This design was run with modified .lib files in place of the original ASAP7 PDK's. Gate delays, capacitances and power were changed (see the excerpt below), so these are not the results of the original ASAP7. The PDK's .lef, .gds and wire RC files are unchanged.

===== config.mk =====
export PLATFORM = asap7
export DESIGN_NAME = vector_magnitude_seq_flat
export DESIGN_NICKNAME = d
export VERILOG_FILES = /design/src/rtl/vector_magnitude_seq_pkg.sv /design/src/rtl/vector_magnitude_seq_if.sv /design/src/rtl/vector_magnitude_seq_isqrt_step.sv /design/src/rtl/vector_magnitude_seq.sv /design/src/flat_wrapper.sv
export SDC_FILE = /design/constraint.sdc
export NUM_CORES = 1
export LEC_CHECK = 0
export BC_NLDM_LIB_FILES = /design/modified/asap7sc7p5t_AO_RVT_FF_nldm_211120.lib /design/modified/asap7sc7p5t_INVBUF_RVT_FF_nldm_220122.lib /design/modified/asap7sc7p5t_OA_RVT_FF_nldm_211120.lib /design/modified/asap7sc7p5t_SIMPLE_RVT_FF_nldm_211120.lib /design/modified/asap7sc7p5t_SEQ_RVT_FF_nldm_220123.lib
export BUFFER_PORTS_ARGS = -buffer_cell BUFx2_ASAP7_75t_R
export CAP_MARGIN = 20
export CORE_MARGIN = 1.2
export CORE_UTILIZATION = 45
export CORNER = BC
export CTS_CLUSTER_SIZE = 12
export DETAILED_ROUTE_END_ITERATION = 16
export SETUP_SLACK_MARGIN = 20.0
export SLEW_MARGIN = 20
export SYNTH_ARGS = -nofsm -noshare
export SYNTH_HDL_FRONTEND = slang
export SYNTH_SLANG_ARGS = --single-unit

===== constraint.sdc =====
# times in ps, capacitances in fF
create_clock -name clk -period 1665 [get_ports clk]
set_input_delay 333 -clock clk [delete_from_list [all_inputs] [get_ports clk]]
set_output_delay 333 -clock clk [all_outputs]
set_load 2 [all_outputs]

===== src/rtl/vector_magnitude_seq_pkg.sv =====
// Shared types for the sequential magnitude engine: FSM state encoding and mode selectors.
package vector_magnitude_pkg;

  typedef enum logic [1:0] {
    S_IDLE   = 2'd0,
    S_SQUARE = 2'd1,
    S_ROOT   = 2'd2,
    S_DONE   = 2'd3
  } state_t;

  localparam logic MODE_HYPOT = 1'b0;
  localparam logic MODE_GMEAN = 1'b1;

endpackage


===== src/rtl/vector_magnitude_seq_if.sv =====
// Operand/result handshake bundle between the pin mapping (master) and the engine (slave).
interface vector_magnitude_seq_if #(parameter int W = 8);

  logic         in_valid;
  logic         in_ready;
  logic         in_mode;
  logic [W-1:0] in_x;
  logic [W-1:0] in_y;
  logic         out_valid;
  logic         out_ready;
  logic [W:0]   out_root;
  logic         out_exact;

  modport master (
    output in_valid, in_mode, in_x, in_y, out_ready,
    input  in_ready, out_valid, out_root, out_exact
  );

  modport slave (
    input  in_valid, in_mode, in_x, in_y, out_ready,
    output in_ready, out_valid, out_root, out_exact
  );

endinterface


===== src/rtl/vector_magnitude_seq_isqrt_step.sv =====
// One restoring square-root digit step: consumes two radicand bits, yields one root bit.
module isqrt_step #(
  parameter int RW = 9
) (
  input  logic [RW:0]   rem,
  input  logic [RW-1:0] root,
  input  logic [1:0]    pair,
  output logic [RW:0]   rem_next,
  output logic [RW-1:0] root_next
);

  logic [RW+2:0] rem_sh;
  logic [RW+2:0] trial;

  // rem never exceeds 2*root, so the post-step remainder always fits RW+1 bits
  // and the subtraction can be done modulo 2^(RW+1).
  always_comb begin
    rem_sh = {rem, pair};
    trial  = {1'b0, root, 2'b01};
    if (rem_sh >= trial) begin
      rem_next  = rem_sh[RW:0] - trial[RW:0];
      root_next = {root[RW-2:0], 1'b1};
    end else begin
      rem_next  = rem_sh[RW:0];
      root_next = {root[RW-2:0], 1'b0};
    end
  end

endmodule


===== src/rtl/vector_magnitude_seq.sv =====
// Multi-cycle floor(sqrt(x*x+y*y)) / floor(sqrt(x*y)) engine with valid/ready on both sides.
//   state    | meaning
//   S_IDLE   | ready for operands; last result held on the outputs
//   S_SQUARE | form the radicand from the latched magnitudes
//   S_ROOT   | W+1 digit steps, counter runs W..0
//   S_DONE   | result valid, waiting for out_ready
module vector_magnitude_seq
  import vector_magnitude_pkg::*;
#(
  parameter int W         = 8,
  parameter bit SIGNED_IN = 1'b0
) (
  input  logic                 clk,
  input  logic                 rst,
  vector_magnitude_seq_if.slave bus
);

  localparam int RW   = W + 1;
  localparam int RADW = 2 * W + 2;
  localparam int CW   = $clog2(W + 1);

  state_t          state, state_next;
  logic [W-1:0]    a, b;
  logic            mode;
  logic [RADW-1:0] rad;
  logic [RW:0]     rem;
  logic [RW-1:0]   root;
  logic [CW-1:0]   cnt;
  logic [RW-1:0]   root_q;
  logic            exact_q;

  logic [W-1:0]    abs_x, abs_y;
  logic [RADW-1:0] a_ext, b_ext, sq_sum, prod;
  logic [RW:0]     rem_step;
  logic [RW-1:0]   root_step;

  always_comb begin
    abs_x = (SIGNED_IN && bus.in_x[W-1]) ? (~bus.in_x + 1'b1) : bus.in_x;
    abs_y = (SIGNED_IN && bus.in_y[W-1]) ? (~bus.in_y + 1'b1) : bus.in_y;
  end

  always_comb begin
    a_ext  = RADW'(a);
    b_ext  = RADW'(b);
    sq_sum = a_ext * a_ext + b_ext * b_ext;
    prod   = a_ext * b_ext;
  end

  // Radicand is shifted left each step, so its top pair is always the next to consume.
  isqrt_step #(.RW(RW)) u_step (
    .rem       (rem),
    .root      (root),
    .pair      (rad[RADW-1 -: 2]),
    .rem_next  (rem_step),
    .root_next (root_step)
  );

  always_ff @(posedge clk or posedge rst) begin
    if (rst) state <= S_IDLE;
    else     state <= state_next;
  end

  always_comb begin
    state_next = state;
    case (state)
      S_IDLE:   if (bus.in_valid) state_next = S_SQUARE;
      S_SQUARE: state_next = S_ROOT;
      S_ROOT:   if (cnt == '0) state_next = S_DONE;
      S_DONE:   if (bus.out_ready) state_next = S_IDLE;
      default:  state_next = S_IDLE;
    endcase
  end

  always_ff @(posedge clk or posedge rst) begin
    if (rst) begin
      a       <= '0;
      b       <= '0;
      mode    <= MODE_HYPOT;
      rad     <= '0;
      rem     <= '0;
      root    <= '0;
      cnt     <= '0;
      root_q  <= '0;
      exact_q <= 1'b0;
    end else begin
      case (state)
        S_IDLE: begin
          if (bus.in_valid) begin
            a    <= abs_x;
            b    <= abs_y;
            mode <= bus.in_mode;
          end
        end
        S_SQUARE: begin
          rad  <= (mode == MODE_GMEAN) ? prod : sq_sum;
          rem  <= '0;
          root <= '0;
          cnt  <= CW'(W);
        end
        S_ROOT: begin
          rad  <= rad << 2;
          rem  <= rem_step;
          root <= root_step;
          if (cnt == '0) begin
            root_q  <= root_step;
            exact_q <= (rem_step == '0);
          end else begin
            cnt <= cnt - 1'b1;
          end
        end
        default: ;
      endcase
    end
  end

  assign bus.in_ready  = (state == S_IDLE);
  assign bus.out_valid = (state == S_DONE);
  assign bus.out_root  = root_q;
  assign bus.out_exact = exact_q;

endmodule


===== src/flat_wrapper.sv =====
// flat-port wrapper written by rule: the top's interface ports become plain ports
module vector_magnitude_seq_flat import vector_magnitude_pkg::*;
#(
  parameter int W         = 8,
  parameter bit SIGNED_IN = 1'b0
)
  (clk, rst, bus_in_valid, bus_in_mode, bus_in_x, bus_in_y, bus_out_ready, bus_in_ready, bus_out_valid, bus_out_root, bus_out_exact);
  vector_magnitude_seq_if #(.W(W)) bus_i ();
  input  logic clk;
  input  logic rst;
  input wire logic [$bits(bus_i.in_valid)-1:0] bus_in_valid;
  input wire logic [$bits(bus_i.in_mode)-1:0] bus_in_mode;
  input wire logic [$bits(bus_i.in_x)-1:0] bus_in_x;
  input wire logic [$bits(bus_i.in_y)-1:0] bus_in_y;
  input wire logic [$bits(bus_i.out_ready)-1:0] bus_out_ready;
  output wire logic [$bits(bus_i.in_ready)-1:0] bus_in_ready;
  output wire logic [$bits(bus_i.out_valid)-1:0] bus_out_valid;
  output wire logic [$bits(bus_i.out_root)-1:0] bus_out_root;
  output wire logic [$bits(bus_i.out_exact)-1:0] bus_out_exact;
  assign bus_i.in_valid = bus_in_valid;
  assign bus_i.in_mode = bus_in_mode;
  assign bus_i.in_x = bus_in_x;
  assign bus_i.in_y = bus_in_y;
  assign bus_i.out_ready = bus_out_ready;
  assign bus_in_ready = bus_i.in_ready;
  assign bus_out_valid = bus_i.out_valid;
  assign bus_out_root = bus_i.out_root;
  assign bus_out_exact = bus_i.out_exact;
  vector_magnitude_seq #(.W(W), .SIGNED_IN(SIGNED_IN)) u_core (.clk(clk), .rst(rst), .bus(bus_i));
endmodule

===== asap7_excerpts/config.mk =====
# Excerpt of asap7/config.mk
# A value set with ?= is a default, which the design's own settings replace.
export DONT_USE_CELLS          = *x1p*_ASAP7* *xp*_ASAP7*
export DONT_USE_CELLS          += SDF* ICG*
export MIN_ROUTING_LAYER       ?= M2
export MIN_CLK_ROUTING_LAYER   ?= M4
export MAX_ROUTING_LAYER       ?= M7

===== asap7_excerpts/tech.lef =====
# Excerpt of asap7/lef/asap7_tech_1x_201209.lef
LAYER M2
  TYPE ROUTING ;
  DIRECTION HORIZONTAL ;
  WIDTH 0.018 ;
  PITCH 0.045 0.036 ;
END M2
LAYER M3
  TYPE ROUTING ;
  DIRECTION VERTICAL ;
  PITCH 0.036 ;
  WIDTH 0.018 ;
END M3
LAYER M4
  TYPE ROUTING ;
  DIRECTION HORIZONTAL ;
  PITCH 0.048 ;
  WIDTH 0.024 ;
END M4
LAYER M5
  TYPE ROUTING ;
  DIRECTION VERTICAL ;
  PITCH 0.048 ;
  WIDTH 0.024 ;
END M5
LAYER M6
  TYPE ROUTING ;
  DIRECTION HORIZONTAL ;
  PITCH 0.064 ;
  WIDTH 0.032 ;
END M6
LAYER M7
  TYPE ROUTING ;
  DIRECTION VERTICAL ;
  PITCH 0.064 ;
  WIDTH 0.032 ;
  TYPE ROUTING ;
  DIRECTION VERTICAL ;
END M7
# Excerpt of asap7/lef/asap7sc7p5t_28_R_1x_220121a.lef
SITE asap7sc7p5t
  CLASS CORE ;
  SIZE 0.054 BY 0.270 ;
END asap7sc7p5t

===== asap7_excerpts/setRC.tcl =====
# Excerpt of asap7/setRC.tcl
# Resistance in kohm and capacitance in fF, per um of wire. Final timing uses extracted values instead.
set_layer_rc -layer M2 -resistance 4.62311E-02 -capacitance 1.84542E-01
set_layer_rc -layer M3 -resistance 3.63251E-02 -capacitance 1.53955E-01
set_layer_rc -layer M4 -resistance 2.03083E-02 -capacitance 1.89434E-01
set_layer_rc -layer M5 -resistance 1.93005E-02 -capacitance 1.71593E-01
set_layer_rc -layer M6 -resistance 1.18619E-02 -capacitance 1.76146E-01
set_layer_rc -layer M7 -resistance 1.25311E-02 -capacitance 1.47030E-01
set_wire_rc -signal -resistance 3.23151E-02 -capacitance 1.73323E-01
set_wire_rc -clock -resistance 5.13971E-02 -capacitance 1.44549E-01

===== asap7_excerpts/modified/cells.lib =====
/* modified .lib: these are not the original PDK's values */
/* An excerpt, not the whole library; the values are the modified ones that the flow read. It holds,
   for a selection of cell families, the type with the most total area after synthesis (run 1). It
   also covers part of the worst setup path after layout (run 1). Some of that path's arcs have
   their delay table, with only the index points near the path's slews and loads. Where several
   tables fit an arc's edges, the slowest sets its delay; tables that set no delay on this path are
   left out. The other tables are samples, cut to their first index points. Units and nominal
   conditions, the same in each file, are given once. Other cells, attributes and tables are
   omitted. */
/* /design/modified/asap7sc7p5t_AO_RVT_FF_nldm_211120.lib (modified) */
library (asap7sc7p5t_AO_RVT_FF_nldm_211120) {
  delay_model : table_lookup;
  capacitive_load_unit (1,ff);
  leakage_power_unit : "1pW";
  time_unit : "1ps";
  voltage_unit : "1V";
  nom_voltage : 0.77;
  lu_table_template (delay_template_7x7_x1) {
    variable_1 : input_net_transition;
    variable_2 : total_output_net_capacitance;
  }
  cell (AO21x1_ASAP7_75t_R) {
    area : 0.08748;
    leakage_power () {
      value : 135.325;
    }
    pin (Y) {
      direction : output;
      function : "(A1 * A2) + (B)";
    }
    pin (A1) {
      direction : input;
      capacitance : 0.508407;
    }
    pin (A2) {
      direction : input;
      capacitance : 0.520022;
    }
    pin (B) {
      direction : input;
      capacitance : 0.52026;
    }
  }
  cell (AO221x1_ASAP7_75t_R) {
    area : 0.1458;
    pin (Y) {
      direction : output;
      function : "(A1 * A2) + (B1 * B2) + (C)";
      timing () {
        related_pin : "B2";
        timing_sense : positive_unate;
        timing_type : combinational;
        when : "(A1 * !A2 * B1 * !C)";
        cell_fall (delay_template_7x7_x1) {
          index_1 ("5, 10, 20");
          index_2 ("0.72, 1.44, 2.88");
          values ( \
            "38.7933, 43.8833, 52.3078", \
            "41.1891, 46.2853, 54.7222", \
            "47.0189, 52.0875, 60.4947" \
          );
        }
      }
    }
    pin (A1) {
      direction : input;
      capacitance : 0.430006;
    }
    pin (A2) {
      direction : input;
      capacitance : 0.401974;
    }
    pin (B1) {
      direction : input;
      capacitance : 0.467757;
    }
    pin (B2) {
      direction : input;
      capacitance : 0.440821;
    }
    pin (C) {
      direction : input;
      capacitance : 0.438218;
    }
  }
}
/* /design/modified/asap7sc7p5t_INVBUF_RVT_FF_nldm_220122.lib (modified) */
library (asap7sc7p5t_INVBUF_RVT_FF_nldm_211120) {
  lu_table_template (delay_template_7x7_x1) {
    variable_1 : input_net_transition;
    variable_2 : total_output_net_capacitance;
  }
  cell (BUFx2_ASAP7_75t_R) {
    area : 0.0729;
    leakage_power () {
      value : 93.9369;
    }
    pin (Y) {
      direction : output;
      function : "A";
      timing () {
        related_pin : "A";
        timing_sense : positive_unate;
        timing_type : combinational;
        cell_rise (delay_template_7x7_x1) {
          index_1 ("5, 10, 20");
          index_2 ("1.44, 2.88");
          values ( \
            "23.4844, 27.7168", \
            "26.3063, 30.5279", \
            "31.3071, 35.5024" \
          );
        }
      }
    }
    pin (A) {
      direction : input;
      capacitance : 0.513567;
    }
  }
  cell (INVx1_ASAP7_75t_R) {
    area : 0.04374;
    leakage_power () {
      value : 58.0568;
    }
    pin (Y) {
      direction : output;
      function : "!A";
      timing () {
        related_pin : "A";
        timing_sense : negative_unate;
        timing_type : combinational;
        cell_rise (delay_template_7x7_x1) {
          index_1 ("20, 40, 80");
          index_2 ("1.44, 2.88, 5.76");
          values ( \
            "20.4516, 28.4515, 41.9099", \
            "27.2336, 37.95, 54.1772", \
            "36.7987, 51.084, 72.9298" \
          );
        }
      }
    }
    pin (A) {
      direction : input;
      capacitance : 0.74525;
    }
  }
}
/* /design/modified/asap7sc7p5t_OA_RVT_FF_nldm_211120.lib (modified) */
library (asap7sc7p5t_OA_RVT_FF_nldm_211120) {
  lu_table_template (delay_template_7x7_x1) {
    variable_1 : input_net_transition;
    variable_2 : total_output_net_capacitance;
  }
  cell (OA21x2_ASAP7_75t_R) {
    area : 0.10206;
    leakage_power () {
      value : 213.107;
    }
    pin (Y) {
      direction : output;
      function : "(A1 * B) + (A2 * B)";
    }
    pin (A1) {
      direction : input;
      capacitance : 0.649275;
    }
    pin (A2) {
      direction : input;
      capacitance : 0.680915;
    }
    pin (B) {
      direction : input;
      capacitance : 0.668137;
    }
  }
  cell (OAI21x1_ASAP7_75t_R) {
    area : 0.11664;
    pin (Y) {
      direction : output;
      function : "(!A1 * !A2) + (!B)";
      timing () {
        related_pin : "A2";
        timing_sense : negative_unate;
        timing_type : combinational;
        cell_fall (delay_template_7x7_x1) {
          index_1 ("10, 20, 40, 80");
          index_2 ("1.44, 2.88, 5.76");
          values ( \
            "9.91631, 13.281, 19.9286", \
            "11.6773, 15.371, 22.263", \
            "14.2346, 18.6055, 26.2509", \
            "17.3857, 22.9505, 32.2769" \
          );
        }
      }
    }
    pin (A1) {
      direction : input;
      capacitance : 1.30117;
    }
    pin (A2) {
      direction : input;
      capacitance : 1.13287;
    }
    pin (B) {
      direction : input;
      capacitance : 1.44783;
    }
  }
}
/* /design/modified/asap7sc7p5t_SIMPLE_RVT_FF_nldm_211120.lib (modified) */
library (asap7sc7p5t_SIMPLE_RVT_FF_nldm_250407) {
  lu_table_template (delay_template_7x7) {
    variable_1 : input_net_transition;
    variable_2 : total_output_net_capacitance;
  }
  power_lut_template (power_template_7x7) {
    variable_1 : input_transition_time;
    variable_2 : total_output_net_capacitance;
  }
  cell (AND2x2_ASAP7_75t_R) {
    area : 0.08748;
    cell_leakage_power : 124.29;
    leakage_power () {
      value : 124.29;
    }
    pin (Y) {
      direction : output;
      function : "(A * B)";
      timing () {
        related_pin : "A";
        timing_sense : positive_unate;
        timing_type : combinational;
        cell_rise (delay_template_7x7) {
          index_1 ("5, 10");
          index_2 ("1.44, 2.88, 5.76");
          values ( \
            "22.5761, 26.4418, 33.1102", \
            "24.083, 27.945, 34.6046" \
          );
        }
      }
    }
    pin (A) {
      direction : input;
      capacitance : 0.480698;
    }
    pin (B) {
      direction : input;
      capacitance : 0.490459;
    }
  }
  cell (FAx1_ASAP7_75t_R) {
    area : 0.20412;
    cell_leakage_power : 314.129;
    leakage_power () {
      value : 314.129;
    }
    pin (CON) {
      direction : output;
      function : "(!A * !B) + (!A * !CI) + (!B * !CI)";
      timing () {
        related_pin : "B";
        timing_sense : negative_unate;
        timing_type : combinational;
        when : "(A * !CI)";
        cell_fall (delay_template_7x7) {
          index_1 ("20, 40");
          index_2 ("0.72, 1.44, 2.88");
          values ( \
            "25.0239, 29.7152, 38.7852", \
            "31.326, 37.3946, 47.8035" \
          );
        }
      }
      internal_power () {
        related_pin : "CI";
        rise_power (power_template_7x7) {
          index_1 ("5, 10");
          index_2 ("0.72, 1.44");
          values ( \
            "0.462313, 0.465497", \
            "0.455509, 0.460502" \
          );
        }
      }
    }
    pin (SN) {
      direction : output;
      function : "(A * B * !CI) + (A * !B * CI) + (!A * B * CI) + (!A * !B * !CI)";
    }
    pin (A) {
      direction : input;
      capacitance : 1.69592;
    }
    pin (B) {
      direction : input;
      capacitance : 1.86084;
    }
    pin (CI) {
      direction : input;
      capacitance : 1.37057;
    }
  }
  cell (NAND2x1_ASAP7_75t_R) {
    area : 0.08748;
    cell_leakage_power : 88.3576;
    leakage_power () {
      value : 88.3576;
    }
    pin (Y) {
      direction : output;
      function : "(!A) + (!B)";
      timing () {
        related_pin : "B";
        timing_sense : negative_unate;
        timing_type : combinational;
        cell_rise (delay_template_7x7) {
          index_1 ("5, 10, 20");
          index_2 ("0.72, 1.44");
          values ( \
            "12.0231, 16.0423", \
            "15.0615, 19.1386", \
            "19.3892, 24.7812" \
          );
        }
      }
    }
    pin (A) {
      direction : input;
      capacitance : 1.06819;
    }
    pin (B) {
      direction : input;
      capacitance : 1.06974;
    }
  }
  cell (NOR2x1_ASAP7_75t_R) {
    area : 0.08748;
    cell_leakage_power : 50.9189;
    leakage_power () {
      value : 50.9189;
    }
    pin (Y) {
      direction : output;
      function : "(!A * !B)";
      timing () {
        related_pin : "A";
        timing_sense : negative_unate;
        timing_type : combinational;
        cell_rise (delay_template_7x7) {
          index_1 ("5, 10, 20");
          index_2 ("0.72, 1.44");
          values ( \
            "10.228, 13.0756", \
            "12.0652, 15.0037", \
            "14.432, 17.9356" \
          );
        }
      }
    }
    pin (A) {
      direction : input;
      capacitance : 1.29643;
    }
    pin (B) {
      direction : input;
      capacitance : 1.31399;
    }
  }
  cell (OR2x2_ASAP7_75t_R) {
    area : 0.08748;
    cell_leakage_power : 124.955;
    leakage_power () {
      value : 124.955;
    }
    pin (Y) {
      direction : output;
      function : "(A) + (B)";
      timing () {
        related_pin : "B";
        timing_sense : positive_unate;
        timing_type : combinational;
        cell_fall (delay_template_7x7) {
          index_1 ("160, 320");
          index_2 ("1.44, 2.88");
          values ( \
            "46.2261, 49.5544", \
            "60.5633, 64.243" \
          );
        }
      }
    }
    pin (A) {
      direction : input;
      capacitance : 0.620049;
    }
    pin (B) {
      direction : input;
      capacitance : 0.617805;
    }
  }
  cell (TIEHIx1_ASAP7_75t_R) {
    area : 0.04374;
    cell_leakage_power : 1.63456;
    leakage_power () {
      value : 1.63456;
    }
    pin (H) {
      direction : output;
      function : "1";
    }
  }
  cell (XNOR2x2_ASAP7_75t_R) {
    area : 0.16038;
    cell_leakage_power : 276.313;
    leakage_power () {
      value : 276.313;
    }
    pin (Y) {
      direction : output;
      function : "(A * B) + (!A * !B)";
      internal_power () {
        related_pin : "B";
        rise_power (power_template_7x7) {
          index_1 ("5, 10");
          index_2 ("1.44, 2.88");
          values ( \
            "1.53751, 1.56178", \
            "1.52282, 1.54564" \
          );
        }
      }
    }
    pin (A) {
      direction : input;
      capacitance : 0.919904;
    }
    pin (B) {
      direction : input;
      capacitance : 0.862189;
    }
  }
  cell (XOR2x2_ASAP7_75t_R) {
    area : 0.16038;
    pin (Y) {
      direction : output;
      function : "(A * !B) + (!A * B)";
      timing () {
        related_pin : "A";
        timing_sense : positive_unate;
        timing_type : combinational;
        when : "!B";
        cell_fall (delay_template_7x7) {
          index_1 ("40, 80, 160");
          index_2 ("1.44, 2.88");
          values ( \
            "37.2306, 40.6372", \
            "47.066, 50.6183", \
            "61.0188, 64.9439" \
          );
        }
      }
    }
    pin (A) {
      direction : input;
      capacitance : 0.846452;
    }
    pin (B) {
      direction : input;
      capacitance : 0.919479;
    }
  }
}
/* /design/modified/asap7sc7p5t_SEQ_RVT_FF_nldm_220123.lib (modified) */
library (asap7sc7p5t_SEQ_RVT_FF_nldm_220123) {
  lu_table_template (delay_template_7x7) {
    variable_1 : input_net_transition;
    variable_2 : total_output_net_capacitance;
  }
  power_lut_template (passive_power_template_7x1) {
    variable_1 : input_transition_time;
  }
  cell (DFFASRHQNx1_ASAP7_75t_R) {
    area : 0.37908;
    leakage_power () {
      value : 238.339;
    }
    pin (QN) {
      direction : output;
      function : "IQN";
      timing () {
        related_pin : "CLK";
        timing_sense : non_unate;
        timing_type : rising_edge;
        cell_fall (delay_template_7x7) {
          index_1 ("20, 40, 80");
          index_2 ("11.52, 23.04, 46.08");
          values ( \
            "77.0251, 105.006, 159.083", \
            "81.2216, 109.237, 163.364", \
            "86.8008, 114.832, 168.93" \
          );
        }
      }
    }
    pin (CLK) {
      direction : input;
      capacitance : 0.573593;
      internal_power () {
        when : "(!D * !RESETN * !SETN * !QN)";
        rise_power (passive_power_template_7x1) {
          index_1 ("5, 10");
          values ( \
            "0.4014, 0.395592" \
          );
        }
      }
    }
    pin (D) {
      direction : input;
      capacitance : 0.710709;
    }
    pin (RESETN) {
      direction : input;
      capacitance : 0.915316;
    }
    pin (SETN) {
      direction : input;
      capacitance : 1.32748;
    }
    ff (IQN,IQNN) {
      clear : "!SETN";
      clocked_on : "CLK";
      next_state : "!D";
      preset : "!RESETN";
    }
  }
}

Results with the modified .lib:
# Word-level counts from Yosys, hierarchy flattened
# Cells that the tools add are included.
[classes] n_mux=12 addsub=3 n_mul=3 n_lt_le_gt_ge=1 reduce_logical=8 eq_ne=7
[ops] op="$mul 8x8->16" count=3
[ops] op="$pmux 18 s2" count=1
[ops] op="$pmux 10 s2" count=1
[ops] op="$mux 18" count=1
[ops] op="$pmux 9 s2" count=1
[ops] op="$add 16x16->17" count=1
[ops] op="$ge 12x11->1" count=1
[ops] op="$logic_not 10->1" count=1
[ops] op="$mux 10" count=1
[ops] op="$sub 10x10->10" count=1
[ops] op="$pmux 2 s4" count=1
[ops] op="$pmux 4 s2" count=1
[ops] op="$mux 2" count=3
[ops] op="$ne 2x2->1 const B" count=3
[ops] op="$reduce_and 2->1" count=3
[ops] op="$eq 2x2->1 const B" count=2
[ops] op="$logic_not 4->1" count=1
[ops] op="$mux 4" count=1
[ops] op="$sub 4x1->4 const B" count=1
[ops] op="$reduce_and 3->1" count=1
[ops] op="$eq 2x1->1 const B" count=1
[ops] op="$logic_not 2->1" count=1
[ops] op="$ne 2x1->1 const B" count=1
[ops] op="$reduce_bool 2->1" count=1
[ops] op="$mux 1" count=1
[word_totals] input_bits=21 out_inout_bits=12 wordCells=44 ff_bits=70

# Logic depth before layout (Yosys ltp)
# Gate-level depths: netlist (run 1).
[depth] word_depth=4 mapped_depth=25 depth_no_buf=23

# By module
# From an unflattened synthesis (run 1), not the netlist that was laid out.
[hier_totals] hier_cells=1171 hier_area_um2=140.580
[by_module_without_submodules] module="vector_magnitude_seq" seq_area_each_um2=26.536 cells_per_inst=1073 n_inst=1 area_per_inst_um2=129.879
[by_module_without_submodules] module="isqrt_step" seq_area_each_um2=0.000 cells_per_inst=98 n_inst=1 area_per_inst_um2=10.702

# Least setup slack after synthesis (run 1)
# No wires, ideal clock.
[synth_path] kind="register to register" startpoint="register u_core.a[4]" endpoint="register u_core.rad[15]" required_time_ps=1656.9 path_stages_with_launch=25 setup_time_ps=8.1 synth_period_minus_slack_ps=1072.2 slack_ps=592.8 path_buffers=3 t_arrival_ps=1064.1 path_cell_list="DFFASRHQNx1 BUFx6f BUFx2 BUFx2 OR2x2 FAx1 INVx1 FAx1 FAx1 INVx1 FAx1 INVx1 FAx1 INVx1 FAx1 XOR2x2 NAND2x1 OAI21x1 AO21x1 MAJx2 AO31x2 MAJx2 AO221x1 XNOR2x1 AO221x2"
[synth_via] elab_chain_cells=4 elab_cells_between_ends=5 cone_classes="add/sub: 1; mul: 2; mux: 2"
[synth_lines] item="start: declaration" line_no="vector_magnitude_seq.sv:23" source="logic [W-1:0] a, b;"
[synth_lines] item="start signal: assignment" line_no="vector_magnitude_seq.sv:89" source="a <= abs_x;"
[synth_lines] item="$mul 8x8->16" line_no="vector_magnitude_seq.sv:45" source="sq_sum = a_ext * a_ext + b_ext * b_ext;"
[synth_lines] item="$add 16x16->17" line_no="vector_magnitude_seq.sv:45"
[synth_lines] item="$mux 18 *" line_no="vector_magnitude_seq.sv:95" source="rad <= (mode == MODE_GMEAN) ? prod : sq_sum;"
[synth_lines] item="$pmux 18 s2 *" line_no="vector_magnitude_seq.sv:86" source="case (state)"
[synth_lines] item="end signal: assignment" line_no="vector_magnitude_seq.sv:95"
[synth_lines] item="end signal: assignment" line_no="vector_magnitude_seq.sv:101" source="rad <= rad << 2;"
[synth_lines] item="end: declaration" line_no="vector_magnitude_seq.sv:25" source="logic [RADW-1:0] rad;"
# Mark *: on every way between the ends. The rest lies on a longest branch, timed or not.
# A chain may end at the register's enable or synchronous reset.

# Worst setup path in the final report (run 1)
# Ends and elaborated chain as after synthesis.

# The excerpt's cells in the synthesized netlist (run 1)
[synth_cell_usage] lib_cell="DFFASRHQNx1" count=70 total_area_um2=26.536
[synth_cell_usage] lib_cell="FAx1" count=83 total_area_um2=16.942
[synth_cell_usage] lib_cell="XNOR2x2" count=97 total_area_um2=15.557
[synth_cell_usage] lib_cell="NOR2x1" count=118 total_area_um2=10.323
[synth_cell_usage] lib_cell="INVx1" count=186 total_area_um2=8.136
[synth_cell_usage] lib_cell="AO21x1" count=70 total_area_um2=6.124
[synth_cell_usage] lib_cell="OA21x2" count=57 total_area_um2=5.817
[synth_cell_usage] lib_cell="XOR2x2" count=34 total_area_um2=5.453
[synth_cell_usage] lib_cell="NAND2x1" count=58 total_area_um2=5.074
[synth_cell_usage] lib_cell="BUFx2" count=69 total_area_um2=5.030
[synth_cell_usage] lib_cell="OR2x2" count=50 total_area_um2=4.374
[synth_cell_usage] lib_cell="AND2x2" count=33 total_area_um2=2.887
[synth_cell_usage] lib_cell="OAI21x1" count=21 total_area_um2=2.449
[synth_cell_usage] lib_cell="AO221x1" count=8 total_area_um2=1.166
[synth_cell_usage] lib_cell="TIEHIx1" count=1 total_area_um2=0.044
[synth_cell_usage] lib_cell="other types (26)" count=217 total_area_um2=26.011
[synth_cell_usage] lib_cell="all cells" count=1172 total_area_um2=141.922

# Worst setup path after layout (run 1), arc by arc
# Loads are pin plus wire capacitance. Wire resistance can move a delay away from a plain table lookup.
[layout_path_start] kind="register to register" launch_clock_arrival_ps=93.8
[layout_arcs] lib_cell="DFFASRHQNx1" pins="CLK to QN" edge_in_out="rise to fall" wire_delay_in_ps=0.0 input_transition_ps=37.6 fanout=28 output_load_fF=34.78 cell_delay_ps=128.5 out_arrival_ps=222.3
[layout_arcs] lib_cell="OR2x2" pins="B to Y" edge_in_out="fall to fall" wire_delay_in_ps=12.2 input_transition_ps=200.7 fanout=1 output_load_fF=1.93 cell_delay_ps=51.0 out_arrival_ps=285.5
[layout_arcs] lib_cell="FAx1" pins="B to CON" edge_in_out="fall to rise" wire_delay_in_ps=0.1 input_transition_ps=16.2 fanout=3 output_load_fF=2.50 cell_delay_ps=41.9 out_arrival_ps=327.5
[layout_arcs] lib_cell="INVx1" pins="A to Y" edge_in_out="rise to fall" wire_delay_in_ps=0.1 input_transition_ps=65.5 fanout=1 output_load_fF=1.97 cell_delay_ps=31.4 out_arrival_ps=359.0
[layout_arcs] lib_cell="FAx1" pins="B to CON" edge_in_out="fall to rise" wire_delay_in_ps=0.1 input_transition_ps=41.7 fanout=1 output_load_fF=1.74 cell_delay_ps=47.3 out_arrival_ps=406.4
[layout_arcs] lib_cell="FAx1" pins="CON to SN" edge_in_out="rise to fall" wire_delay_in_ps=0.0 input_transition_ps=60.3 fanout=1 output_load_fF=1.80 cell_delay_ps=33.5 out_arrival_ps=439.9
[layout_arcs] lib_cell="FAx1" pins="CI to CON" edge_in_out="fall to rise" wire_delay_in_ps=0.3 input_transition_ps=60.1 fanout=2 output_load_fF=2.23 cell_delay_ps=56.2 out_arrival_ps=496.4
[layout_arcs] lib_cell="FAx1" pins="CON to SN" edge_in_out="rise to fall" wire_delay_in_ps=0.0 input_transition_ps=76.2 fanout=1 output_load_fF=0.83 cell_delay_ps=26.8 out_arrival_ps=523.2
[layout_arcs] lib_cell="INVx1" pins="A to Y" edge_in_out="fall to rise" wire_delay_in_ps=0.1 input_transition_ps=46.1 fanout=1 output_load_fF=1.46 cell_delay_ps=28.8 out_arrival_ps=552.1
[layout_arcs] lib_cell="FAx1" pins="CI to SN" edge_in_out="rise to fall" wire_delay_in_ps=0.1 input_transition_ps=34.8 fanout=1 output_load_fF=0.79 cell_delay_ps=53.6 out_arrival_ps=605.8
[layout_arcs] lib_cell="INVx1" pins="A to Y" edge_in_out="fall to rise" wire_delay_in_ps=0.1 input_transition_ps=37.0 fanout=1 output_load_fF=1.95 cell_delay_ps=29.8 out_arrival_ps=635.7
[layout_arcs] lib_cell="FAx1" pins="B to CON" edge_in_out="rise to fall" wire_delay_in_ps=0.1 input_transition_ps=37.3 fanout=1 output_load_fF=0.94 cell_delay_ps=32.3 out_arrival_ps=668.1
[layout_arcs] lib_cell="[... 2 more ...]"
[layout_arcs] lib_cell="FAx1" pins="B to CON" edge_in_out="fall to rise" wire_delay_in_ps=0.5 input_transition_ps=41.0 fanout=5 output_load_fF=4.25 cell_delay_ps=67.3 out_arrival_ps=794.1
[layout_arcs] lib_cell="FAx1" pins="CON to SN" edge_in_out="rise to fall" wire_delay_in_ps=0.0 input_transition_ps=100.3 fanout=4 output_load_fF=3.11 cell_delay_ps=52.2 out_arrival_ps=846.2
[layout_arcs] lib_cell="XOR2x2" pins="A to Y" edge_in_out="fall to fall" wire_delay_in_ps=0.5 input_transition_ps=98.8 fanout=3 output_load_fF=2.53 cell_delay_ps=53.0 out_arrival_ps=899.8
[layout_arcs] lib_cell="NAND2x1" pins="B to Y" edge_in_out="fall to rise" wire_delay_in_ps=0.1 input_transition_ps=17.6 fanout=1 output_load_fF=1.24 cell_delay_ps=21.9 out_arrival_ps=921.9
[layout_arcs] lib_cell="OAI21x1" pins="A2 to Y" edge_in_out="rise to fall" wire_delay_in_ps=0.1 input_transition_ps=28.0 fanout=2 output_load_fF=1.73 cell_delay_ps=13.4 out_arrival_ps=935.4
[layout_arcs] lib_cell="AO21x1" pins="B to Y" edge_in_out="fall to fall" wire_delay_in_ps=0.1 input_transition_ps=17.2 fanout=1 output_load_fF=0.94 cell_delay_ps=36.2 out_arrival_ps=971.7
[layout_arcs] lib_cell="MAJx2" pins="C to Y" edge_in_out="fall to fall" wire_delay_in_ps=0.1 input_transition_ps=17.0 fanout=2 output_load_fF=1.86 cell_delay_ps=35.3 out_arrival_ps=1007.1
[layout_arcs] lib_cell="AO31x2" pins="A3 to Y" edge_in_out="fall to fall" wire_delay_in_ps=0.1 input_transition_ps=16.4 fanout=1 output_load_fF=1.02 cell_delay_ps=33.5 out_arrival_ps=1040.8
[layout_arcs] lib_cell="MAJx2" pins="C to Y" edge_in_out="fall to fall" wire_delay_in_ps=0.1 input_transition_ps=13.6 fanout=2 output_load_fF=1.57 cell_delay_ps=33.3 out_arrival_ps=1074.2
[layout_arcs] lib_cell="AO221x1" pins="B2 to Y" edge_in_out="fall to fall" wire_delay_in_ps=0.1 input_transition_ps=14.8 fanout=1 output_load_fF=1.49 cell_delay_ps=49.3 out_arrival_ps=1123.6
[layout_arcs] lib_cell="XNOR2x1" pins="A to Y" edge_in_out="fall to fall" wire_delay_in_ps=0.0 input_transition_ps=26.8 fanout=1 output_load_fF=0.58 cell_delay_ps=23.5 out_arrival_ps=1147.2
[layout_arcs] lib_cell="AO221x2" pins="B1 to Y" edge_in_out="fall to fall" wire_delay_in_ps=0.0 input_transition_ps=15.7 fanout=1 output_load_fF=0.75 cell_delay_ps=49.5 out_arrival_ps=1196.7
[layout_path_end] t_arrival_ps=1196.7 required_time_ps=1755.1 slack_ps=558.3

Results with the modified .lib:
==> results.txt, run 1 <==
----------------------------------------------------
[Worst hold path]
  Worst Min Path Start ... u_core.rem[1]
  WHS Path Cells ... 1
  Hold Path Class ... reg2reg
  Worst Hold End ... u_core.rem[1]

[Die]
  Total I/O pin count ... 33
  Count of standard-cell rows ... 65
  Horizontal extent of the die ... 20.2 microns
  Die Outline Area ... 406 sq um
  Core outline area ... 311 sq um
  Initial Util ... 0.457
  Floorplan die height ... a little over 20 microns

[Synth]
  Area of the mapped netlist ... 142 sq um
  Fraction of the mapped netlist area in simple logic gates ... 0.207
  Distinct cells, synth ... 41
  Fraction of the mapped netlist area in adder cells ... 0.159
  XOR/XNOR Fraction of Synth Area ... 0.149
  Primary flip-flop cell chosen by synthesis mapping ... DFFASRHQNx1_ASAP7_75t_R
  Number of register bits inferred by synthesis ... 70
  Synthesized-area fraction occupied by ao, oa, aoi and oai cells ... 0.194
  Fraction of registers with async set/reset ... 1.00
  Part of the Yosys area used for sequential elements ... 0.187
  Post-synthesis average cell area ... 0.121 sq um
  Syn Inst Count ... 1,172
  Total of warnings raised by yosys ... 1
  Combinational family with the most area after synthesis ... simple AND/OR/NAND/NOR gates

[Timing]
  Max Clock Freq ... 904 MHz
  Final number of hold-violating endpoints ... 0
  Period Utilization, post-route ... 0.665
  Final Critical Period ... 1107 ps
  Worst-Margin Slew ... 240 ps
  Worst Skew ... 5.84 ps
  Number of max-slew violations in the final report ... 0
  Setup_tns ... 0 ps
  Relative slew margins ... 0.249
  Unrepaired setup endpoints after global routing ... no
  Final setup viols ... 0

[Finish]
  Count of antenna diodes in the layout ... 0
  Final-stage net count ... 1,316
  Area added between synthesis and finish ... 3.98%
  Ratio of cells with drive above 1 in the final layout ... 0.339

[Drt]
  Total via count in the routed design ... 9,649
  Count of TritonRoute iterations in the first routing pass ... 3
  Total Wirelength ... 2.83 mm
  Total length of routed M3 wires ... 1.43 mm
  Routed wire per std cell ... 2.10 microns
  Number of DRC violations after detailed routing ... 0
  Amount of wire on M4 after detailed routing ... slightly above 200 microns
  Post-DR vias/cell ... 7.16
  Iteration-0 DRC Markers ... 230
  Routed M2 length ... 1.16 mm
  Top sig layer ... M5
  Remaining number of nets flagged by the antenna check after routing ... 0

[Worst setup path]
  Max Fanout on Critical Path ... 28
  Worst Path Arrival ... 1197 ps
  Reg2reg path depth ... 21
  Capture instance of the worst register-to-register path ... u_core.rad[15]
  Worst setup EP type ... register
  Required time of the worst setup path ... between 1500 and 2000 ps
  Startpoint of the most critical register-to-register path ... u_core.a[4]
  Nature of the critical path startpoint ... register
  Register-to-register path setup slack ... ~560 ps
  Worst setup path class ... reg2reg

[Global routing]
  GRT Total Usage ... 0.0866
  Wire length of the first global-routing pass ... ~4.6 mm
  Vias in the first global route ... 8,967
  Grt total ovfl ... 0
  Maximum number of pins on one net before global-route repair ... 57

[Placement]
  Placer's final routability congestion estimate ... 0.564
  I/O Buffers ... 32
  HPWL reported at the end of detailed placement ... 2.15 mm

[Clock network]
  Total CTS buffers ... 9
  Number of sinks driven by the clock tree ... 70
  CTS-repair resized insts ... 0
  Post-CTS Hold Fix Bufs ... 0
  Clock transition at the registers of the reported paths ... 38 ps
  Worst-case clock buffer depth ... 2
  Clock H-tree levels ... 3
  CTS tree ... done
  Total setup buffers inserted after CTS ... 0
  Root buf cell ... BUFx4_ASAP7_75t_R
  Clock latency at the later pin of the worst-skew pair ... approximately 95 ps

[Run]
  Number of maximum-capacitance constraint violations ... 0

[Run status]
  Result of the run ... completed

----------------------------------------------------
-- layout by cell type, fill, tap and decap left out, types with 50 or more instances in the layout --
cell type / n
FAx1_ASAP7_75t_R: 83
OR2x2_ASAP7_75t_R: 50
DFFASRHQNx1_ASAP7_75t_R: 70
AO21x1_ASAP7_75t_R: 70
NAND2x1_ASAP7_75t_R: 57
INVx1_ASAP7_75t_R: 185
OA21x2_ASAP7_75t_R: 57
TIEHIx1_ASAP7_75t_R: 70
XNOR2x2_ASAP7_75t_R: 97
NOR2x1_ASAP7_75t_R: 118
-- stage by stage --
stage	setup slack (ps)	std cells	hold slack, ps	area, sq um	utilization
after floorplan	593	1241	39.8	145	-
after global placement	582	1331	41.3	146	0.468
after detailed placement	566	1331	41.6	146	0.468
after CTS	561	1347	41.3	148	0.475
after global routing	506	1347	42.5	148	0.475
final	558	1347	41.0	148	0.475
-- registers in the layout (all words and copies together), names as in the netlist --
signal / flops
u_core.rad: 18
u_core.mode: 1
u_core.cnt: 4
u_core.a: 8
u_core.state: 2
u_core.bus.out_exact: 1
u_core.root: 9
u_core.b: 8
u_core.bus.out_root: 9
u_core.rem: 10
-- cell type report --
| cell class | instances | area [sq um] |
|---|---|---|
| fillers | 1707 | 163 |
| multi-input cells | 833 | 101 |
| flip-flops and latches | 70 | 26.5 |
| inverters | 187 | 8.22 |
| well taps | 130 | 3.79 |
| repair buffers | 41 | 3.18 |
| tie cells | 70 | 3.06 |
| clock buffers | 11 | 1.39 |
| clock inverters | 5 | 0.671 |
-- kinds of logic after synthesis --
family          Yosys count
simple gates            333
flops                    70
fa+ha+maj               126
xor+xnor                132
other cells               1
compound gates          242
buf+inv                 268
-- cells in the mapped netlist (2+ instances only) --
library cell,count,area [sq um]
NAND2x1_ASAP7_75t_R,58,5.07
OAI22x1_ASAP7_75t_R,12,1.75
AOI22x1_ASAP7_75t_R,7,1.02
OA222x2_ASAP7_75t_R,4,0.700
AO32x1_ASAP7_75t_R,5,0.583
AOI221x1_ASAP7_75t_R,2,0.408
NOR2x1_ASAP7_75t_R,118,10.3
OAI21x1_ASAP7_75t_R,21,2.45
AND2x2_ASAP7_75t_R,33,2.89
AND3x1_ASAP7_75t_R,17,1.49
OA22x2_ASAP7_75t_R,2,0.292
OA21x2_ASAP7_75t_R,57,5.82
AND4x1_ASAP7_75t_R,5,0.510
AO21x1_ASAP7_75t_R,70,6.12
MAJx2_ASAP7_75t_R,43,5.64
BUFx2_ASAP7_75t_R,69,5.03
BUFx6f_ASAP7_75t_R,7,1.02
INVx1_ASAP7_75t_R,186,8.14
FAx1_ASAP7_75t_R,83,16.9
DFFASRHQNx1_ASAP7_75t_R,70,26.5
OR3x1_ASAP7_75t_R,39,3.41
XNOR2x2_ASAP7_75t_R,97,15.6
AOI21x1_ASAP7_75t_R,12,1.40
OR2x2_ASAP7_75t_R,50,4.37
OA211x2_ASAP7_75t_R,25,2.92
XOR2x2_ASAP7_75t_R,34,5.45
AOI211x1_ASAP7_75t_R,3,0.525
AO22x1_ASAP7_75t_R,8,1.05
AO221x1_ASAP7_75t_R,8,1.17
AO31x2_ASAP7_75t_R,2,0.467
BUFx3_ASAP7_75t_R,5,0.437
OR4x1_ASAP7_75t_R,11,1.12
-- worst max-delay path, stage by stage, from the launching register on --
cell,delay (ps)
DFFASRHQNx1_ASAP7_75t_R,128
OR2x2_ASAP7_75t_R,51
FAx1_ASAP7_75t_R,42
INVx1_ASAP7_75t_R,31
FAx1_ASAP7_75t_R,81
FAx1_ASAP7_75t_R,83
INVx1_ASAP7_75t_R,29
FAx1_ASAP7_75t_R,54
INVx1_ASAP7_75t_R,30
FAx1_ASAP7_75t_R,59
INVx1_ASAP7_75t_R,31
FAx1_ASAP7_75t_R,119
XOR2x2_ASAP7_75t_R,53
NAND2x1_ASAP7_75t_R,22
OAI21x1_ASAP7_75t_R,13
AO21x1_ASAP7_75t_R,36
MAJx2_ASAP7_75t_R,35
AO31x2_ASAP7_75t_R,34
MAJx2_ASAP7_75t_R,33
AO221x1_ASAP7_75t_R,49
XNOR2x1_ASAP7_75t_R,23
AO221x2_ASAP7_75t_R,49
-- worst max path at each step --
stage | from | endpoint | slack [ps]
4_1_cts | u_core.b[0] | u_core.rad[15] | 561
3_3_place_gp | u_core.b[0] | u_core.rad[15] | 582
2_1_floorplan | u_core.a[4] | u_core.rad[15] | 593
5_1_grt | u_core.b[0] | u_core.rad[15] | 506
3_5_place_dp | u_core.b[0] | u_core.rad[15] | 566
6_report | u_core.a[4] | u_core.rad[15] | 558
-- per-layer routing --
metal,track usage,vias up
M5,0.00970,0
M7,0,-
M4,0.0151,26
M1,-,3582
M2,0.213,5639
M3,0.181,402
M6,0,0
Power of run 1 is not shown: default switching activity piles up to over one toggle a cycle in this logic, so the estimate is an artifact.
==> inputs of run 2 (changes only) <==
PLACE_DENSITY = 0.65   (was default)
clock period = 975 ps   (was 1665 ps; I/O delays follow)
Results with the modified .lib:
==> results.txt, run 2 (synthesized netlist as in run 1, its figures left out) <==
----------------------------------------------------
[Run status]
  Result of the run ... completed

[Timing]
  Final number of hold-violating endpoints ... 0
  Unrepaired setup endpoints after global routing ... yes
  Post-route setup slack ... 11.8 ps
  Final Critical Period ... 963 ps
  Worst Skew ... 8.82 ps
  Worst-Margin Slew ... 226 ps
  Relative slew margins ... 0.293
  Final setup viols ... 0
  Period Utilization, post-route ... 0.988
  Number of max-slew violations in the final report ... 0
  Setup_tns ... 0 ps
  Max Clock Freq ... 1040 MHz

[Finish]
  Leading cell types in the layout, fill and taps excluded ... 183 x INVx1_ASAP7_75t_R, 118 x NOR2x1_ASAP7_75t_R, 97 x XNOR2x2_ASAP7_75t_R
  Largest Register ... u_core.rad
  Combined flip-flop and latch cell area ... 26.5 sq um
  Area added between synthesis and finish ... 9.57%
  Filler cells ... 1,690
  Ratio of cells with drive above 1 in the final layout ... 0.381
  Count of antenna diodes in the layout ... 0
  Biggest regs ... u_core.rad x18, u_core.rem x10
  Multi-input gate area ... 101 sq um
  Commonest non-fill, non-tap cell in the layout ... INVx1_ASAP7_75t_R
  Number of flip-flops under the largest register name ... 18
  Final-stage net count ... roughly 1,400
  Post-layout utilization of the core ... 0.500
  Cell Count, Final, Fillers Out ... 1,424

[Die]
  Horizontal extent of the die ... 20.2 microns
  Count of standard-cell rows ... 65
  Initial Util ... 0.457
  Total I/O pin count ... 33
  Die Outline Area ... 406 sq um
  Floorplan die height ... between 20 and 25 microns
  Core outline area ... 311 sq um

[Worst setup path]
  Nature of the critical path startpoint ... register
  Worst setup EP type ... register
  Worst Path Arrival ... 1045 ps
  Required time of the worst setup path ... roughly 1100 ps
  Max Fanout on Critical Path ... 5
  Worst setup path class ... reg2reg

[Clock network]
  Clock latency at the later pin of the worst-skew pair ... 100 ps
  Number of sinks driven by the clock tree ... 70
  Clock H-tree levels ... 3
  CTS tree ... done
  Worst-case clock buffer depth ... 2
  Clock transition at the registers of the reported paths ... ~40 ps
  Total CTS buffers ... 9
  Root buf cell ... BUFx4_ASAP7_75t_R
  Post-CTS Hold Fix Bufs ... 0

[Placement]
  Post-place setup slack ... between 1.5 and 2 ps
  I/O Buffers ... 32
  DP Cell Count ... roughly 1,400
  Placer's final routability congestion estimate ... 0.566
  HPWL reported at the end of detailed placement ... around 2.3 mm

[Drt]
  Routed wire per std cell ... 2.06 microns
  Top sig layer ... M5
  Remaining number of nets flagged by the antenna check after routing ... 0
  Total Wirelength ... 2.93 mm
  Amount of wire on M4 after detailed routing ... roughly 250 microns
  Total via count in the routed design ... 10,065
  Iteration-0 DRC Markers ... 232
  Post-DR vias/cell ... 7.07
  Routed M2 length ... 1.07 mm
  Count of TritonRoute iterations in the first routing pass ... 4
  Number of DRC violations after detailed routing ... 0
  Total length of routed M3 wires ... 1.58 mm

[Run]
  Number of maximum-capacitance constraint violations ... 0

[Global routing]
  Maximum number of pins on one net before global-route repair ... 52
  Grt total ovfl ... 0
  Wire length of the first global-routing pass ... 4.66 mm
  Vias in the first global route ... 9,282
  GRT Total Usage ... 0.0881

[Worst hold path]
  Hold Path Class ... reg2reg

----------------------------------------------------
## run 2: worst max-delay path, stage by stage (launching register included)
cell	delay [ps]
DFFASRHQNx1_ASAP7_75t_R	67
NOR2x1_ASAP7_75t_R	28
XOR2x2_ASAP7_75t_R	43
XNOR2x2_ASAP7_75t_R	36
FAx1_ASAP7_75t_R	71
FAx1_ASAP7_75t_R	83
INVx1_ASAP7_75t_R	31
FAx1_ASAP7_75t_R	55
INVx1_ASAP7_75t_R	31
FAx1_ASAP7_75t_R	57
INVx1_ASAP7_75t_R	26
FAx1_ASAP7_75t_R	93
XOR2x2_ASAP7_75t_R	52
AND3x1_ASAP7_75t_R	34
AO21x1_ASAP7_75t_R	29
MAJx2_ASAP7_75t_R	32
AO31x2_ASAP7_75t_R	35
MAJx2_ASAP7_75t_R	29
AO221x1_ASAP7_75t_R	41
XNOR2x1_ASAP7_75t_R	26
AO221x2_ASAP7_75t_R	48
## run 2: routing by layer
| metal | up-vias | track usage |
|---|---|---|
| M1 | 3738 | - |
| M2 | 5774 | 0.202 |
| M3 | 511 | 0.195 |
| M4 | 42 | 0.0156 |
| M5 | 0 | 0.0114 |
| M6 | 0 | 0 |
| M7 | - | 0 |
## run 2: cell type report
class | instances | area share
multi-input combinational | 833 | 0.648
sequential | 70 | 0.171
timing repair buffer | 118 | 0.0720
inverter | 187 | 0.0531
tap | 130 | 0.0244
tie | 70 | 0.0197
clock buffer | 9 | 0.00591
clock inverter | 7 | 0.00591
## run 2: per-stage QoR
step / hold slack (ps) / area [sq um]
finish: 41.2 / 156
global placement: 41.3 / 149
global route: 42.5 / 156
CTS: 41.2 / 152
detailed placement: 41.8 / 149
floorplan: 39.8 / 147
## run 2: repair_timing
action,in CTS,in global routing
setup buffers,9,28
pin swaps,6,25
resized for setup,4,9
endpoints found under the setup margin,4,6
## run 2: worst paths after layout
| kind | start | end | slack (ps) | cells past startpoint |
|---|---|---|---|---|
| min reg2reg | u_core.rem[1] | u_core.rem[1] | 41 | 1 |
| min | u_core.rem[1] | u_core.rem[1] | 41 | 1 |
| min in group asynchronous | rst | u_core.rad[2] | 125 | 2 |
| max reg2reg | u_core.a[2] | u_core.rad[15] | 12 | 20 |
| max | u_core.a[2] | u_core.rad[15] | 12 | 20 |
| max in group asynchronous | rst | u_core.rem[1] | 640 | 5 |
Power of run 2 is left out for the same reason.
==> inputs of run 3 (changes only) <==
--- a/config.mk
+++ b/config.mk
@@ -11,3 +11,3 @@
 export CORE_MARGIN = 1.2
-export CORE_UTILIZATION = 45
+export CORE_UTILIZATION = 58
 export CORNER = BC
@@ -15,3 +15,3 @@
 export DETAILED_ROUTE_END_ITERATION = 16
-export PLACE_DENSITY = 0.65
+export PLACE_DENSITY = 0.8
 export SETUP_SLACK_MARGIN = 20.0
--- a/constraint.sdc
+++ b/constraint.sdc
@@ -4,2 +4,2 @@
 set_output_delay 195 -clock clk [all_outputs]
-set_load 2 [all_outputs]
+set_load 0.5 [all_outputs]
Results with the modified .lib:
==> results.txt, run 3 (synthesized netlist as in run 1, its figures left out) <==
----------------------------------------------------
[Finish]
  Leading cell types in the layout, fill and taps excluded ... 185 x INVx1_ASAP7_75t_R, 114 x NOR2x1_ASAP7_75t_R, 97 x XNOR2x2_ASAP7_75t_R
  Combined flip-flop and latch cell area ... ~27 sq um
  Commonest non-fill, non-tap cell in the layout ... INVx1_ASAP7_75t_R
  Multi-input gate area ... a little over 100 sq um
  Biggest regs ... u_core.rad x18, u_core.rem x10
  Area added between synthesis and finish ... 10.4%
  Ratio of cells with drive above 1 in the final layout ... 0.389
  Filler cells ... ~1,200
  Largest Register ... u_core.rad
  Final-stage net count ... ~1,400
  Count of antenna diodes in the layout ... 0
  Cell Count, Final, Fillers Out ... 1,421
  Number of flip-flops under the largest register name ... 18

[Global routing]
  Maximum number of pins on one net before global-route repair ... 54
  Grt total ovfl ... 0
  GRT Total Usage ... 0.110
  Vias in the first global route ... roughly 9,500
  Wire length of the first global-routing pass ... 4.68 mm

[Die]
  Total I/O pin count ... 33
  Initial Util ... 0.593
  Die Outline Area ... roughly 330 sq um
  Horizontal extent of the die ... 18.0 microns
  Floorplan die height ... 18.0 microns
  Count of standard-cell rows ... 57
  Core outline area ... between 200 and 250 sq um

[Worst setup path]
  Crit path buf inv count ... 8
  Nature of the critical path startpoint ... register
  Worst setup EP type ... register
  Slowest stage delay, CP ... approximately 110 ps
  Max Fanout on Critical Path ... 9
  Cells along the critical path ... BUFx6f > INVx1 > BUFx3 > NOR2x1 > AO32x1 > FAx1 > INVx1 > FAx1 > INVx1 > FAx1 > INVx1 > FAx1 > BUFx3 > OR2x2 > OA21x2 > INVx1 > AO31x2 > MAJx2 > AO221x1 > XNOR2x1 > AO221x2
  Worst setup path class ... reg2reg
  Cell mode on critical path ... INVx1_ASAP7_75t_R
  Required time of the worst setup path ... ~1100 ps
  Category of cells accounting for the largest share of critical-path delay ... adder cells
  Standard cell with the maximum stage delay on the critical path ... FAx1_ASAP7_75t_R
  Worst Path Arrival ... around 1000 ps

[Timing]
  Unrepaired setup endpoints after global routing ... yes
  Final setup viols ... 0
  Final number of hold-violating endpoints ... 0
  Worst Skew ... 8.42 ps
  Final Critical Period ... about 960 ps
  Max Clock Freq ... 1040 MHz
  Relative slew margins ... 0.319
  Worst-Margin Slew ... 218 ps
  Worst Hold Margin ... 42.1 ps
  Period Utilization, post-route ... 0.983
  Setup_tns ... 0 ps
  Number of max-slew violations in the final report ... 0

[Drt]
  Iteration-0 DRC Markers ... approximately 200
  Remaining number of nets flagged by the antenna check after routing ... 0
  Routed wire per std cell ... around 2.1 microns
  Post-DR vias/cell ... approximately 7.2
  Total Wirelength ... 2.93 mm
  Number of DRC violations after detailed routing ... 0
  Total via count in the routed design ... between 10,000 and 15,000
  Count of TritonRoute iterations in the first routing pass ... 4

[Clock network]
  Worst-case clock buffer depth ... 2
  Root buf cell ... BUFx4_ASAP7_75t_R
  Clock latency at the later pin of the worst-skew pair ... around 100 ps
  Clock H-tree levels ... 3
  Number of sinks driven by the clock tree ... 70
  CTS tree ... done
  Clock transition at the registers of the reported paths ... 38 ps
  Total CTS buffers ... 9

[Run status]
  Result of the run ... completed

[Worst hold path]
  Hold Path Class ... reg2reg

[Placement]
  HPWL reported at the end of detailed placement ... between 2 and 2.5 mm
  I/O Buffers ... 32
  Placer's final routability congestion estimate ... 0.582
  DP Cell Count ... 1,357

[Run]
  Number of maximum-capacitance constraint violations ... 0

----------------------------------------------------
==> run 3: cell types whose count changed in the layout (fill, tap and decap cells not counted), sizes merged <==
cell / previous run / this run
BUF: 127 / 142
CKINVDC: 1 / 0
INV: 193 / 192
==> run 3: path summary, 6_finish.rpt <==
path / start / end / slack, ps / cells past startpoint
min in group asynchronous: rst / u_core.rad[1] / 124 / 2
hold / removal: u_core.rem[8] / u_core.rem[8] / 42 / 1
setup reg to reg: u_core.b[5] / u_core.rad[15] / 16 / 21
hold reg to reg: u_core.rem[8] / u_core.rem[8] / 42 / 1
max in group asynchronous: rst / u_core.rem[2] / 686 / 4
setup / recovery: u_core.b[5] / u_core.rad[15] / 16 / 21
==> run 3: layer usage <==
metal,vias up,track usage,wire [microns]
M1,3763,-,-
M2,5819,0.241,944
M3,654,0.253,1620
M4,40,0.0241,329
M5,0,0.0134,30
M6,0,0,0
M7,-,0,0
==> run 3: what timing repair did <==
action,CTS,global route
setup buffers,32,11
gates resized for setup,8,5
hold buffers,0,0
gates cloned,2,1
setup endpoints to repair,2,5
pin swaps,30,30
==> run 3: area by class of cell <==
class | count | share of cell area
clock buffers | 11 | 0.00847
clock inverters | 5 | 0.00316
inverters | 187 | 0.0525
multi-input cells | 833 | 0.645
flip-flops and latches | 70 | 0.169
well taps | 114 | 0.0212
tie cells | 70 | 0.0195
repair buffers | 131 | 0.0807
==> run 3: through the flow <==
| step | area, sq um | worst slack, ps | utilization |
|---|---|---|---|
| CTS | 155 | 12.4 | 0.647 |
| detailed placement | 149 | -3.53 | 0.623 |
| finish | 157 | 16.2 | 0.655 |
| global placement | 149 | 15.6 | 0.623 |
| floorplan | 147 | -20.9 | - |
| global route | 157 | -17.4 | 0.655 |
Power of run 3 is left out for the same reason.
